===== config.mk =====
export PLATFORM = ihp-sg13g2
export DESIGN_NAME = hazard_ctrl
export DESIGN_NICKNAME = d
export VERILOG_FILES = /design/src/rtl/hazard_ctrl.sv
export SDC_FILE = /design/constraint.sdc
export NUM_CORES = 1
export LEC_CHECK = 0
export BUFFER_PORTS_ARGS = -buffer_cell sg13g2_buf_2
export CORE_AREA = 20 20 83 86
export CTS_BUF_LIST = sg13g2_buf_16
export DETAILED_ROUTE_END_ITERATION = 7
export DIE_AREA = 0 0 103 106
export PLACE_DENSITY = 0.75
export SYNTH_ARGS = -nofsm -noshare
export SYNTH_HDL_FRONTEND = slang
export SYNTH_SLANG_ARGS = --single-unit

===== constraint.sdc =====
create_clock -name clk -period 1.1 [get_ports clk]
set_input_delay 0.22 -clock clk [delete_from_list [all_inputs] [get_ports clk]]
set_output_delay 0.22 -clock clk [all_outputs]
set_load 0.01 [all_outputs]

===== src/rtl/hazard_ctrl.sv =====
// hazard_ctrl: ID/EX interlock controller.
// Stalls ID on load-use and on dependencies on an in-flight divide, serialises
// divides (only one in flight) and squashes wrong-path work on a taken branch.
// The divider FSM is the only state; every stall/flush output is combinational
// so it acts in the same cycle as its cause.

`ifndef REG_ADDR_WIDTH
`define REG_ADDR_WIDTH 5
`endif

module hazard_ctrl #(
    parameter int REG_ADDR_WIDTH = `REG_ADDR_WIDTH,
    parameter int DIV_CYCLES     = 32   // legal 2..255
) (
    input  logic                      clk,
    input  logic                      rst_n,
    input  logic [REG_ADDR_WIDTH-1:0] rs1_addr_d,
    input  logic [REG_ADDR_WIDTH-1:0] rs2_addr_d,
    input  logic                      rs1_used_d,
    input  logic                      rs2_used_d,
    input  logic                      div_d,
    input  logic [REG_ADDR_WIDTH-1:0] rd_addr_e,
    input  logic                      mem_read_e,
    input  logic                      div_start_e,
    input  logic                      branch_taken_e,
    output logic                      stall_f,
    output logic                      stall_d,
    output logic                      flush_d,
    output logic                      flush_e,
    output logic                      div_busy,
    output logic                      div_done,
    output logic [REG_ADDR_WIDTH-1:0] div_rd
);

    typedef enum logic [1:0] {
        IDLE = 2'd0,
        BUSY = 2'd1,
        DONE = 2'd2
    } div_state_e;

    localparam logic [7:0] CNT_INIT = 8'(DIV_CYCLES - 1);

    div_state_e                state_q, state_d;
    logic [7:0]                cnt_q, cnt_d;
    logic [REG_ADDR_WIDTH-1:0] div_rd_q, div_rd_d;

    logic rs_hit_e;     // a used ID source matches the EX destination
    logic rs_hit_div;   // a used ID source matches the in-flight divide's rd
    logic load_use;
    logic div_hazard;
    logic stall;

    // Divider state, countdown and captured destination register
    always_ff @(posedge clk or negedge rst_n) begin
        if (!rst_n) begin
            state_q  <= IDLE;
            cnt_q    <= 8'd0;
            div_rd_q <= '0;
        end else begin
            state_q  <= state_d;
            cnt_q    <= cnt_d;
            div_rd_q <= div_rd_d;
        end
    end

    // Divider next state: a start is only honoured in IDLE; BUSY counts down
    // to zero, DONE is a single-cycle writeback slot
    always_comb begin
        state_d  = state_q;
        cnt_d    = cnt_q;
        div_rd_d = div_rd_q;
        case (state_q)
            IDLE: begin
                if (div_start_e) begin
                    state_d  = BUSY;
                    cnt_d    = CNT_INIT;
                    div_rd_d = rd_addr_e;
                end
            end
            BUSY: begin
                if (cnt_q == 8'd0) state_d = DONE;
                else               cnt_d   = cnt_q - 8'd1;
            end
            DONE:    state_d = IDLE;
            default: state_d = IDLE;
        endcase
    end

    // x0 is never a real dependency, so a zero rd matches nothing
    assign rs_hit_e   = (rd_addr_e != '0) &&
                        ((rs1_used_d && (rs1_addr_d == rd_addr_e)) ||
                         (rs2_used_d && (rs2_addr_d == rd_addr_e)));
    assign rs_hit_div = (div_rd_q != '0) &&
                        ((rs1_used_d && (rs1_addr_d == div_rd_q)) ||
                         (rs2_used_d && (rs2_addr_d == div_rd_q)));

    assign load_use = mem_read_e & rs_hit_e;

    // In the start cycle the divide is still in EX, so compare against EX's rd;
    // afterwards use the captured rd. div_d covers the one-divide-at-a-time rule.
    assign div_hazard = (state_q != IDLE) ? (rs_hit_div | div_d)
                                          : (div_start_e & (rs_hit_e | div_d));

    // Taken branch wins: the ID instruction is wrong-path and gets flushed.
    // rst_n gating forces every output low for the whole reset window.
    assign stall    = rst_n & (load_use | div_hazard) & ~branch_taken_e;
    assign stall_f  = stall;
    assign stall_d  = stall;
    assign flush_d  = rst_n & branch_taken_e;
    assign flush_e  = stall | flush_d;
    assign div_busy = (state_q == BUSY);
    assign div_done = (state_q == DONE);
    assign div_rd   = div_rd_q;

endmodule


==> results.json, run 1 <==
{
  "syn2layout_area_growth_pct": 41.91,
  "arrival_ns": 1.23,
  "r2r-start": "cnt_q[2]$_DFFE_PN0P_",
  "seqPwrFrac_pct": 42.0,
  "ff2ff_setup_slack_ns": 0.06,
  "cts_buffers": 5,
  "die_y_um": 106,
  "first_pass_iters": 4,
  "worstHoldEndpoint": "state_q[1]$_DFFE_PN0P_",
  "fmaxAchievable_mhz": 689.0,
  "hold_viol": 0,
  "powerDensity_mw_per_mm2": 667.6,
  "syn_nets": 134,
  "slew_violations": 0,
  "finalWirelength_um": 4215,
  "ys_types": 26,
  "drive_gt1_share_pct": 28.09,
  "layout.cells.non_filler": 178,
  "power.share.switching_pct": 15.16,
  "ys_ff_latch": 15,
  "start_util_pct": 47.26,
  "grt_pass1_vias": 1022,
  "placed_cells": 168,
  "ios": 34,
  "violations": "negative setup slack",
  "worst-path-max-fanout": 4,
  "rows": 16,
  "drv_fanout": 0,
  "synth_area_per_cell_um2": 16.07,
  "reg2reg_depth": 6,
  "cts_buffer_depth": 2,
  "drt-initial-drc-count": 55,
  "rsz0062_at_grt": "yes",
  "antenna_found_initial": 0,
  "end_kind": "output pin",
  "drtAntennaViolNets": 0,
  "synthCells": 111,
  "portBuffers": 33,
  "netSwitchingPower_mw": 0.2562,
  "die_w_um": 103,
  "cts_root_buffer": "buf_16",
  "wl_metal2_um": 2293,
  "drv_cap": 0,
  "core_area_mm2": 0.003774,
  "path_class": "reg -> out",
  "ir_drop_mv": 8.627,
  "hold_depth": 1,
  "worstMarginPinSlew_ns": 0.2131,
  "setup_viol": 3,
  "htree_levels": 2,
  "cp.required_ns": 0.88,
  "grt_max_degree": 9,
  "hold_class": "reg -> reg",
  "die_area_mm2": 0.01092,
  "vias": 1036,
  "dpl_worst_slack_ns": -0.2391,
  "combPwrFrac_pct": 6.4,
  "fin_crit_sh_pct": 131.9,
  "r2r_end": "cnt_q[3]$_DFFE_PN0P_",
  "dr_wl_metal4_um": 112,
  "syn_area_mm2": 0.001784,
  "grt_pass1_wl_um": 6595,
  "wl_per_cell_um": 23.68,
  "metal3_length_um": 1809,
  "yosys_warnings": 1,
  "setup_slack_ns": -0.3513,
  "cp-start-kind": "register",
  "status": "finished with violations",
  "cts.clk_slew.worst_paths_ns": 0.02,
  "maxUsedRoutingLayer": "Metal4",
  "fillCellCount": 199,
  "seq_area_frac_synth_pct": 41.20,
  "power_frac_clock_pct": 51.6,
  "skew_ns": 0.001226,
  "p_int_mw": 1.433,
  "clkLatencyLatePin_ns": 0.13,
  "finalCriticalPeriod_ns": 1.451,
  "diodes": 0,
  "grt_usage_pct": 5.539,
  "place_congestion": 0.5401,
  "viasPerCell": 5.820,
  "hp-start": "cnt_q[7]$_DFFE_PN0P_",
  "cts_num_sinks": 15,
  "drc": 0,
  "grt_overflow_total": 0,
  "detailedPlacementHpwl_um": 3427,
  "taps": 0,
  "slew_headroom_pct": 91.50,
  "hold_ws_ns": 0.2668,
  "cts_tree": "done",
  "num-nets-final": 200,
  "p_leak_nw": 94.31
}
-- kinds of logic (layout without fill, tap and decap cells) --
kind of cell	after synthesis	after routing	share of synthesized area [%]
buffers and inverters	10	77	4.476
flip-flops	15	15	41.20
multiplexers	5	5	5.087
AND/OR/NAND/NOR	40	40	21.16
XOR/XNOR	21	21	17.09
AO/OA/AOI/OAI	20	20	10.98
-- power groups by stage --
stage | Clock (mW) | Sequential, mW | Combinational (mW)
2_1_floorplan | 0 | 0.715 | 0.0365
3_3_place_gp | 0 | 0.715 | 0.0993
3_5_place_dp | 0 | 0.715 | 0.105
4_1_cts | 0.882 | 0.710 | 0.106
5_1_grt | 0.902 | 0.710 | 0.118
6_report | 0.872 | 0.710 | 0.108
-- cell usage in the layout, fill, tap and decap left out, drive strengths merged, types with 3 or more instances in the layout --
cell and n:
nor4 7, xnor2 5, nor3 5, nand2b 3, nor2 7, nand3 6, xor2 16, buf 67
inv 10, nand2 4, mux2 5, dfrbpq 15, nor2b 3, o21ai 9, a21oi 7
-- cells in the mapped netlist (all sizes together) --
| cell type | count | area share (%) |
|---|---|---|
| nor2 | 7 | 2.8 |
| a22oi | 2 | 1.2 |
| nor3 | 5 | 2.5 |
| nand3b | 1 | 0.71 |
| and3 | 1 | 0.71 |
| nand3 | 6 | 3.1 |
| inv | 7 | 2.2 |
| mux2 | 5 | 5.1 |
| nor4 | 7 | 4.9 |
| nand2b | 3 | 1.5 |
| a221oi | 2 | 1.6 |
| nor2b | 3 | 1.7 |
| xnor2 | 5 | 4.1 |
| buf | 3 | 2.2 |
| dfrbpq | 15 | 41 |
| o21ai | 9 | 4.6 |
| and2 | 2 | 1.0 |
| or2 | 1 | 0.51 |
| xor2 | 16 | 13 |
| a21oi | 7 | 3.6 |
| nand2 | 4 | 1.6 |
-- layout make-up --
class | count | area (µm²) | area share, %
multi-input cells | 86 | 994.3 | 39.28
flip-flops and latches | 15 | 742.1 | 29.32
repair buffers | 62 | 511.7 | 20.22
clock buffers | 5 | 226.8 | 8.961
inverters | 7 | 39.92 | 1.577
clock inverters | 3 | 16.33 | 0.6452
-- how the worst max path moves through the flow --
stage	from	cells past startpoint	end	slack, ns
6_report	div_rd[2]$_DFFE_PN0P_	7	stall_d	-0.35
5_1_grt	div_rd[2]$_DFFE_PN0P_	7	stall_d	-0.44
4_1_cts	div_rd[0]$_DFFE_PN0P_	7	flush_e	-0.28
3_5_place_dp	rs2_addr_d[0]	8	flush_e	-0.24
3_3_place_gp	rs2_addr_d[0]	8	stall_d	-0.19
2_1_floorplan	rs1_addr_d[4]	7	stall_f	-0.07
-- worst max-delay path, stage by stage (launching register included) --
cell	delay [ns]
dfrbpq_2	0.20
xor2_1	0.11
nor4_1	0.19
nand3_1	0.12
a221oi_1	0.21
nor2_2	0.09
a21oi_2	0.09
buf_2	0.10
-- routing by layer --
metal,up-vias,track usage (%)
Metal1,530,-
Metal2,481,15.13
Metal3,25,8.097
Metal4,0,0
Metal5,-,0
-- through the flow --
step                instance area (µm²)  total power, mW  setup TNS, ns  utilization, %
finish                             2531            1.690         -1.032           67.07
global route                       2531            1.730         -1.289           67.07
CTS                                2506            1.698        -0.7838           66.39
detailed placement                 2252           0.8195        -0.6876           59.66
global placement                   2252           0.8140        -0.5613           59.66
floorplan                          1798           0.7517       -0.06647               -
-- registers in the layout, indices dropped and copies added, names as in the netlist --
| register | flops |
|---|---|
| cnt_q | 8 |
| div_rd | 5 |
| state_q | 2 |
-- repair_timing --
item,in CTS,in global routing
resized for setup,1,3
hold buffers,0,0
pin swaps,3,7
setup endpoints to repair,3,10
setup buffers,0,2
No activity file was read; power rests on OpenSTA's default activity.
==> run 2: changes to the inputs <==
==> config.mk (replaced) <==
export PLATFORM = ihp-sg13g2
export DESIGN_NAME = hazard_ctrl
export DESIGN_NICKNAME = d
export VERILOG_FILES = /design/src/rtl/hazard_ctrl.sv
export SDC_FILE = /design/constraint.sdc
export NUM_CORES = 1
export LEC_CHECK = 0
export ABC_AREA = 1
export BUFFER_PORTS_ARGS = -buffer_cell sg13g2_buf_2
export CORE_MARGIN = 20
export CORE_UTILIZATION = 48
export CTS_BUF_LIST = sg13g2_buf_16
export DETAILED_ROUTE_END_ITERATION = 7
export PLACE_DENSITY = 0.77
export SYNTH_ARGS = -nofsm -noshare
export SYNTH_HDL_FRONTEND = slang
export SYNTH_SLANG_ARGS = --single-unit
==> results.json, run 2 <==
{
  "final_common_cell": "nand2_1",
  "synth_top_area_cell": "dfrbpq_1",
  "syn_nets": 191,
  "diodes": 0,
  "slew_headroom_pct": 91.09,
  "core_area_mm2": 0.003890,
  "vias": 1331,
  "drive_gt1_share_pct": 29.58,
  "cts_root_buffer": "buf_16",
  "p_int_mw": 1.425,
  "setup_slack_ns": -0.1362,
  "taps": 0,
  "drc": 0,
  "place_congestion": 0.5256,
  "dr_wl_metal4_um": 326,
  "fin_crit_sh_pct": 112.4,
  "cts_tree": "done",
  "start_util_pct": 51.49,
  "ios": 34,
  "regMostFlops": "cnt_q",
  "cts_hold_buf": 0,
  "r2r-start": "cnt_q[2]$_DFFE_PN0P_",
  "die_y_um": 104.6,
  "end_kind": "output pin",
  "syn2layout_area_growth_pct": 44.29,
  "synthCells": 168,
  "synth_commonest_cells": "nand2_1, inv_1, dfrbpq_1, nand3_1, nor2_1",
  "rsz0062_at_grt": "yes",
  "seq_area_frac_synth_pct": 36.69,
  "ys_types": 21,
  "cp_slowest_cell": "dfrbpq_2",
  "worstMarginPinSlew_ns": 0.2234,
  "fin_total_pwr_mw": 1.686,
  "netSwitchingPower_mw": 0.2617,
  "cts.clk_slew.worst_paths_ns": 0.02,
  "cts_buffers": 5,
  "setup_viol": 11,
  "placed_cells": 225,
  "power.share.switching_pct": 15.52,
  "ir_drop_mv": 9.475,
  "metal3_length_um": 1778,
  "cp.required_ns": 0.88,
  "ys_ff_latch": 15,
  "timing.critical_path.mode_cell": "nand2_1",
  "violations": "negative setup slack",
  "grt_usage_pct": 6.507,
  "p_leak_nw": 83.91,
  "yosys_warnings": 1,
  "dpl_cell_area_mm2": 0.002493,
  "grt_pass1_vias": 1203,
  "grt_max_degree": 9,
  "grt_pass1_wl_um": 7639,
  "wl_per_cell_um": 21.76,
  "power_frac_clock_pct": 51.1,
  "num-nets-final": 264,
  "cp-startpoint": "div_rd[0]$_DFFE_PN0P_",
  "largest_register_ffs": 8,
  "status": "finished with violations",
  "seqPwrFrac_pct": 41.8,
  "cp-start-kind": "register",
  "rows": 16,
  "hold_class": "in -> async",
  "final_cell_area_mm2": 0.002890,
  "fmaxAchievable_mhz": 808.9,
  "path_class": "reg -> out",
  "detailedPlacementHpwl_um": 3863,
  "grt_overflow_total": 0,
  "antenna_found_initial": 0,
  "path_buf_inv": 2,
  "die_area_mm2": 0.01094,
  "layout.cells.non_filler": 240,
  "synth_area_per_cell_um2": 11.92,
  "powerDensity_mw_per_mm2": 583.5,
  "worst-path-max-fanout": 4,
  "slew_violations": 0,
  "synth_ff_type": "dfrbpq_1",
  "drv_cap": 0,
  "synth.area.top_cells": "dfrbpq_1, nand2_1, inv_1, nand3_1, nor2_1",
  "crit_chain": "xnor2_1 > nand2_1 > nor2b_1 > nand2_1 > nand2_1 > nand2_1 > nand3_1 > nand2_2 > inv_4 > buf_8",
  "drt-initial-drc-count": 110,
  "finalWirelength_um": 5222,
  "synth_most_common_cell": "nand2_1",
  "clkLatencyLatePin_ns": 0.13,
  "layout_common_cells": "nand2_1, buf_2, buf_1",
  "hold_ws_ns": 0.2837,
  "drtAntennaViolNets": 0,
  "finalCriticalPeriod_ns": 1.236,
  "arrival_ns": 1.02,
  "hold_viol": 0,
  "combPwrFrac_pct": 7.1,
  "first_pass_iters": 4,
  "wl_metal2_um": 3118,
  "skew_ns": 0.0008566,
  "drv_fanout": 0,
  "die_w_um": 104.6,
  "syn_area_mm2": 0.002003,
  "viasPerCell": 5.546,
  "htree_levels": 2,
  "fin_setup_tns_ns": -0.7802,
  "crit_family": "simple AND/OR/NAND/NOR gates",
  "cpPeakStageDelay_ns": 0.20,
  "cts_buffer_depth": 2,
  "cts_num_sinks": 15,
  "synth.top_cell.area_share_pct": 36.69,
  "portBuffers": 33
}
-- run 2: cell types whose count changed after synthesis, sizes merged, moves of 2 or more --
| cell | previous run | this run |
|---|---|---|
| nor4 | 7 | 2 |
| nand3 | 6 | 14 |
| nor3 | 5 | 2 |
| nand2 | 4 | 59 |
| a221oi | 2 | 0 |
| mux2 | 5 | 1 |
| nor2 | 7 | 16 |
| xor2 | 16 | 4 |
| inv | 7 | 25 |
| a21oi | 7 | 5 |
-- run 2: kinds of logic after synthesis --
kind of cell           Yosys count  share of synthesized area [%]
AO/OA/AOI/OAI                   14                          6.429
XOR/XNOR                        10                          7.247
buffers and inverters           27                          7.518
flip-flops                      15                          36.69
multiplexers                     1                         0.9058
AND/OR/NAND/NOR                101                          41.21
-- run 2: repair_timing --
action,CTS,global route
pin swaps,6,5
endpoints found under the setup margin,6,12
setup buffers,1,8
resized for setup,7,16
-- run 2: final timing paths --
path | depth (start not counted) | slack, ns | endpoint
max in group asynchronous | 2 | 0.53 | div_rd[2]$_DFFE_PN0P_
min in group clk | 2 | 0.30 | cnt_q[5]$_DFFE_PN0P_
min reg2reg | 2 | 0.30 | cnt_q[5]$_DFFE_PN0P_
max reg2reg | 11 | -0.06 | cnt_q[4]$_DFFE_PN0P_
min | 1 | 0.28 | state_q[0]$_DFFE_PN0P_
max | 10 | -0.14 | stall_d
-- run 2: cell type report --
class                   instances  area (µm²)
multi-input cells             126        1159
fillers                       195       999.7
inverters                      25       143.3
flip-flops and latches         15       745.7
repair buffers                 68       609.6
clock inverters                 1       5.443
clock buffers                   5       226.8
-- run 2: worst reg2reg max path, stage delays in order (launching register included) --
cell,delay [ns]
dfrbpq_2,0.19
nor3_2,0.12
nand2b_2,0.08
nor2_2,0.09
nand2_2,0.07
nor2_2,0.08
nand2_2,0.06
nand2_2,0.08
nand2_2,0.08
buf_2,0.10
nand2_2,0.03
nand2_2,0.04
-- run 2: layer usage --
layer   global-route usage (%)  part of all wire (%)
Metal3                   7.770                    34
Metal2                   19.64                    60
Metal5                       0                     0
Metal4                  0.3636                   6.2
-- run 2: through the flow --
step                utilization [%]  worst slack [ns]
floorplan                         -           0.04700
global placement              64.09          -0.04447
detailed placement            64.09          -0.08945
CTS                           71.22           -0.1457
global route                  74.30           -0.2056
finish                        74.30           -0.1362
-- run 2: power groups by stage --
| stage | Sequential (mW) | Clock, mW | Combinational (mW) |
|---|---|---|---|
| floorplan | 0.708 | 0 | 0.0458 |
| global placement | 0.708 | 0 | 0.106 |
| detailed placement | 0.708 | 0 | 0.110 |
| CTS | 0.704 | 0.865 | 0.117 |
| global route | 0.705 | 0.891 | 0.132 |
| finish | 0.705 | 0.862 | 0.120 |
==> run 3: changes to the inputs <==
--- a/config.mk
+++ b/config.mk
@@ -7,11 +7,13 @@
 export LEC_CHECK = 0
 export ABC_AREA = 1
 export BUFFER_PORTS_ARGS = -buffer_cell sg13g2_buf_2
-export CORE_MARGIN = 20
-export CORE_UTILIZATION = 48
+export CAP_MARGIN = 20
+export CORE_AREA = 20 20 83 86
 export CTS_BUF_LIST = sg13g2_buf_16
 export DETAILED_ROUTE_END_ITERATION = 7
-export PLACE_DENSITY = 0.77
+export DIE_AREA = 0 0 103 106
+export PLACE_DENSITY = 0.78
+export SKIP_LAST_GASP = 1
 export SYNTH_ARGS = -nofsm -noshare
 export SYNTH_HDL_FRONTEND = slang
 export SYNTH_SLANG_ARGS = --single-unit
==> constraint.sdc (replaced) <==
create_clock -name clk -period 1.2 [get_ports clk]
set_input_delay 0.24 -clock clk [delete_from_list [all_inputs] [get_ports clk]]
set_output_delay 0.24 -clock clk [all_outputs]
set_load 0.01 [all_outputs]
==> results.json, run 3 (synthesis gave the netlist of run 2 again) <==
{
  "powerDensity_mw_per_mm2": 556.1,
  "die_y_um": 106,
  "fillCellCount": 160,
  "skew_ns": 0.002086,
  "ios": 34,
  "arrival_ns": 1.02,
  "num-nets-final": 249,
  "grt_max_degree": 9,
  "drv_fanout": 0,
  "detailedPlacementHpwl_um": 3596,
  "status": "finished with violations",
  "worst-path-max-fanout": 3,
  "cts_buffer_depth": 2,
  "final_cell_area_mm2": 0.002800,
  "dr_wl_metal4_um": 252,
  "syn2layout_area_growth_pct": 39.76,
  "drv_cap": 0,
  "die_w_um": 103,
  "setup_slack_ns": -0.05728,
  "combPwrFrac_pct": 7.4,
  "cts_buffers": 5,
  "slew_headroom_pct": 90.79,
  "start_util_pct": 53.08,
  "hold_class": "reg -> reg",
  "first_pass_iters": 4,
  "slew_violations": 0,
  "hold_viol": 0,
  "metal3_length_um": 1932,
  "cts_tree": "done",
  "ir_drop_mv": 12.38,
  "setup_viol": 3,
  "die_area_mm2": 0.01092,
  "grt_overflow_total": 0,
  "finalWirelength_um": 4842,
  "place_congestion": 0.5403,
  "clkLatencyLatePin_ns": 0.13,
  "viasPerCell": 5.578,
  "dpl_cell_area_mm2": 0.002353,
  "wl_per_cell_um": 21.52,
  "worstMarginPinSlew_ns": 0.2311,
  "p_leak_nw": 87.76,
  "cts.clk_slew.worst_paths_ns": 0.02,
  "taps": 0,
  "grt_usage_pct": 6.454,
  "vias": 1255,
  "hold_ws_ns": 0.2797,
  "layout.cells.non_filler": 225,
  "power.share.switching_pct": 16.02,
  "final_common_cell": "nand2_1",
  "grt_pass1_wl_um": 7466,
  "rsz0062_at_grt": "yes",
  "fin_crit_sh_pct": 104.8,
  "end_kind": "output pin",
  "p_int_mw": 1.307,
  "cp-start-kind": "primary input",
  "cp.required_ns": 0.96,
  "htree_levels": 2,
  "drive_gt1_share_pct": 32.00,
  "ff2ff_setup_slack_ns": 0.08,
  "largest_register_ffs": 8,
  "drc": 0,
  "cts_num_sinks": 15,
  "drtAntennaViolNets": 0,
  "fmaxAchievable_mhz": 795.4,
  "core_area_mm2": 0.003774,
  "finalCriticalPeriod_ns": 1.257,
  "drt-initial-drc-count": 90,
  "placed_cells": 208,
  "cts_root_buffer": "buf_16",
  "antenna_found_initial": 0,
  "rows": 16,
  "path_class": "in -> out",
  "power_frac_clock_pct": 51.1,
  "wl_metal2_um": 2657,
  "diodes": 0,
  "seqPwrFrac_pct": 41.5,
  "violations": "negative setup slack",
  "grt_pass1_vias": 1205,
  "layout_common_cells": "nand2_1, buf_2, inv_1, buf_1, nand3_1",
  "portBuffers": 33,
  "netSwitchingPower_mw": 0.2494,
  "regMostFlops": "cnt_q",
  "dpl_worst_slack_ns": -0.008783
}
-- run 3: changes by cell type in the layout (fill, tap and decap cells not counted), sizes merged --
| cell | before | now |
|---|---|---|
| buf | 73 | 58 |
-- run 3: timing repair --
item	CTS	global route
pin swaps	10	4
setup buffers	5	6
setup endpoints to repair	3	8
hold buffers	0	0
resized for setup	17	12
-- run 3: critical path: stages --
cell	delay, ns
buf_2	0.07
inv_2	0.04
nand2_2	0.03
nand3_1	0.12
nor2_2	0.10
nand2_1	0.06
nand2_1	0.04
nand2_1	0.05
nand3_1	0.05
nand2_2	0.09
nand2_2	0.05
buf_2	0.08
-- run 3: final timing paths --
check	start	endpoint	cells after the start
min in group asynchronous	rst_n	cnt_q[1]$_DFFE_PN0P_	1
max in group asynchronous	rst_n	div_rd[3]$_DFFE_PN0P_	2
worst min-delay path	cnt_q[7]$_DFFE_PN0P_	cnt_q[7]$_DFFE_PN0P_	2
worst max register to register	cnt_q[2]$_DFFE_PN0P_	cnt_q[1]$_DFFE_PN0P_	10
worst min register to register	cnt_q[7]$_DFFE_PN0P_	cnt_q[7]$_DFFE_PN0P_	2
worst max-delay path	rs1_addr_d[1]	flush_e	12
-- run 3: final cells by class --
class                   count  area, µm²  area share, %
repair buffers             53      504.4          18.02
multi-input cells         126       1167          41.67
clock inverters             1      5.443         0.1944
clock buffers               5      226.8          8.101
flip-flops and latches     15      743.9          26.57
inverters                  25      152.4          5.444
-- run 3: stage by stage --
stage	utilization (%)	power, mW	TNS, ns
2_1_floorplan	-	0.6913	0
4_1_cts	71.73	1.557	-0.1093
3_3_place_gp	62.36	0.7435	0
3_5_place_dp	62.36	0.7461	-0.01784
5_1_grt	74.18	1.597	-0.3493
6_report	74.18	1.557	-0.1610
-- run 3: per-layer routing --
layer	part of all wire [%]	up-vias	track usage, %
Metal1	-	648	-
Metal2	55	569	16.97
Metal3	40	38	8.986
Metal4	5.2	0	1.287
Metal5	0	-	0
-- run 3: power groups by stage --
stage          clock network [mW]  logic (mW)  registers [mW]
3_3_place_gp                    0      0.0946           0.649
2_1_floorplan                   0      0.0419           0.649
4_1_cts                     0.804       0.108           0.646
6_report                    0.796       0.115           0.646
3_5_place_dp                    0      0.0972           0.649
5_1_grt                     0.827       0.124           0.646
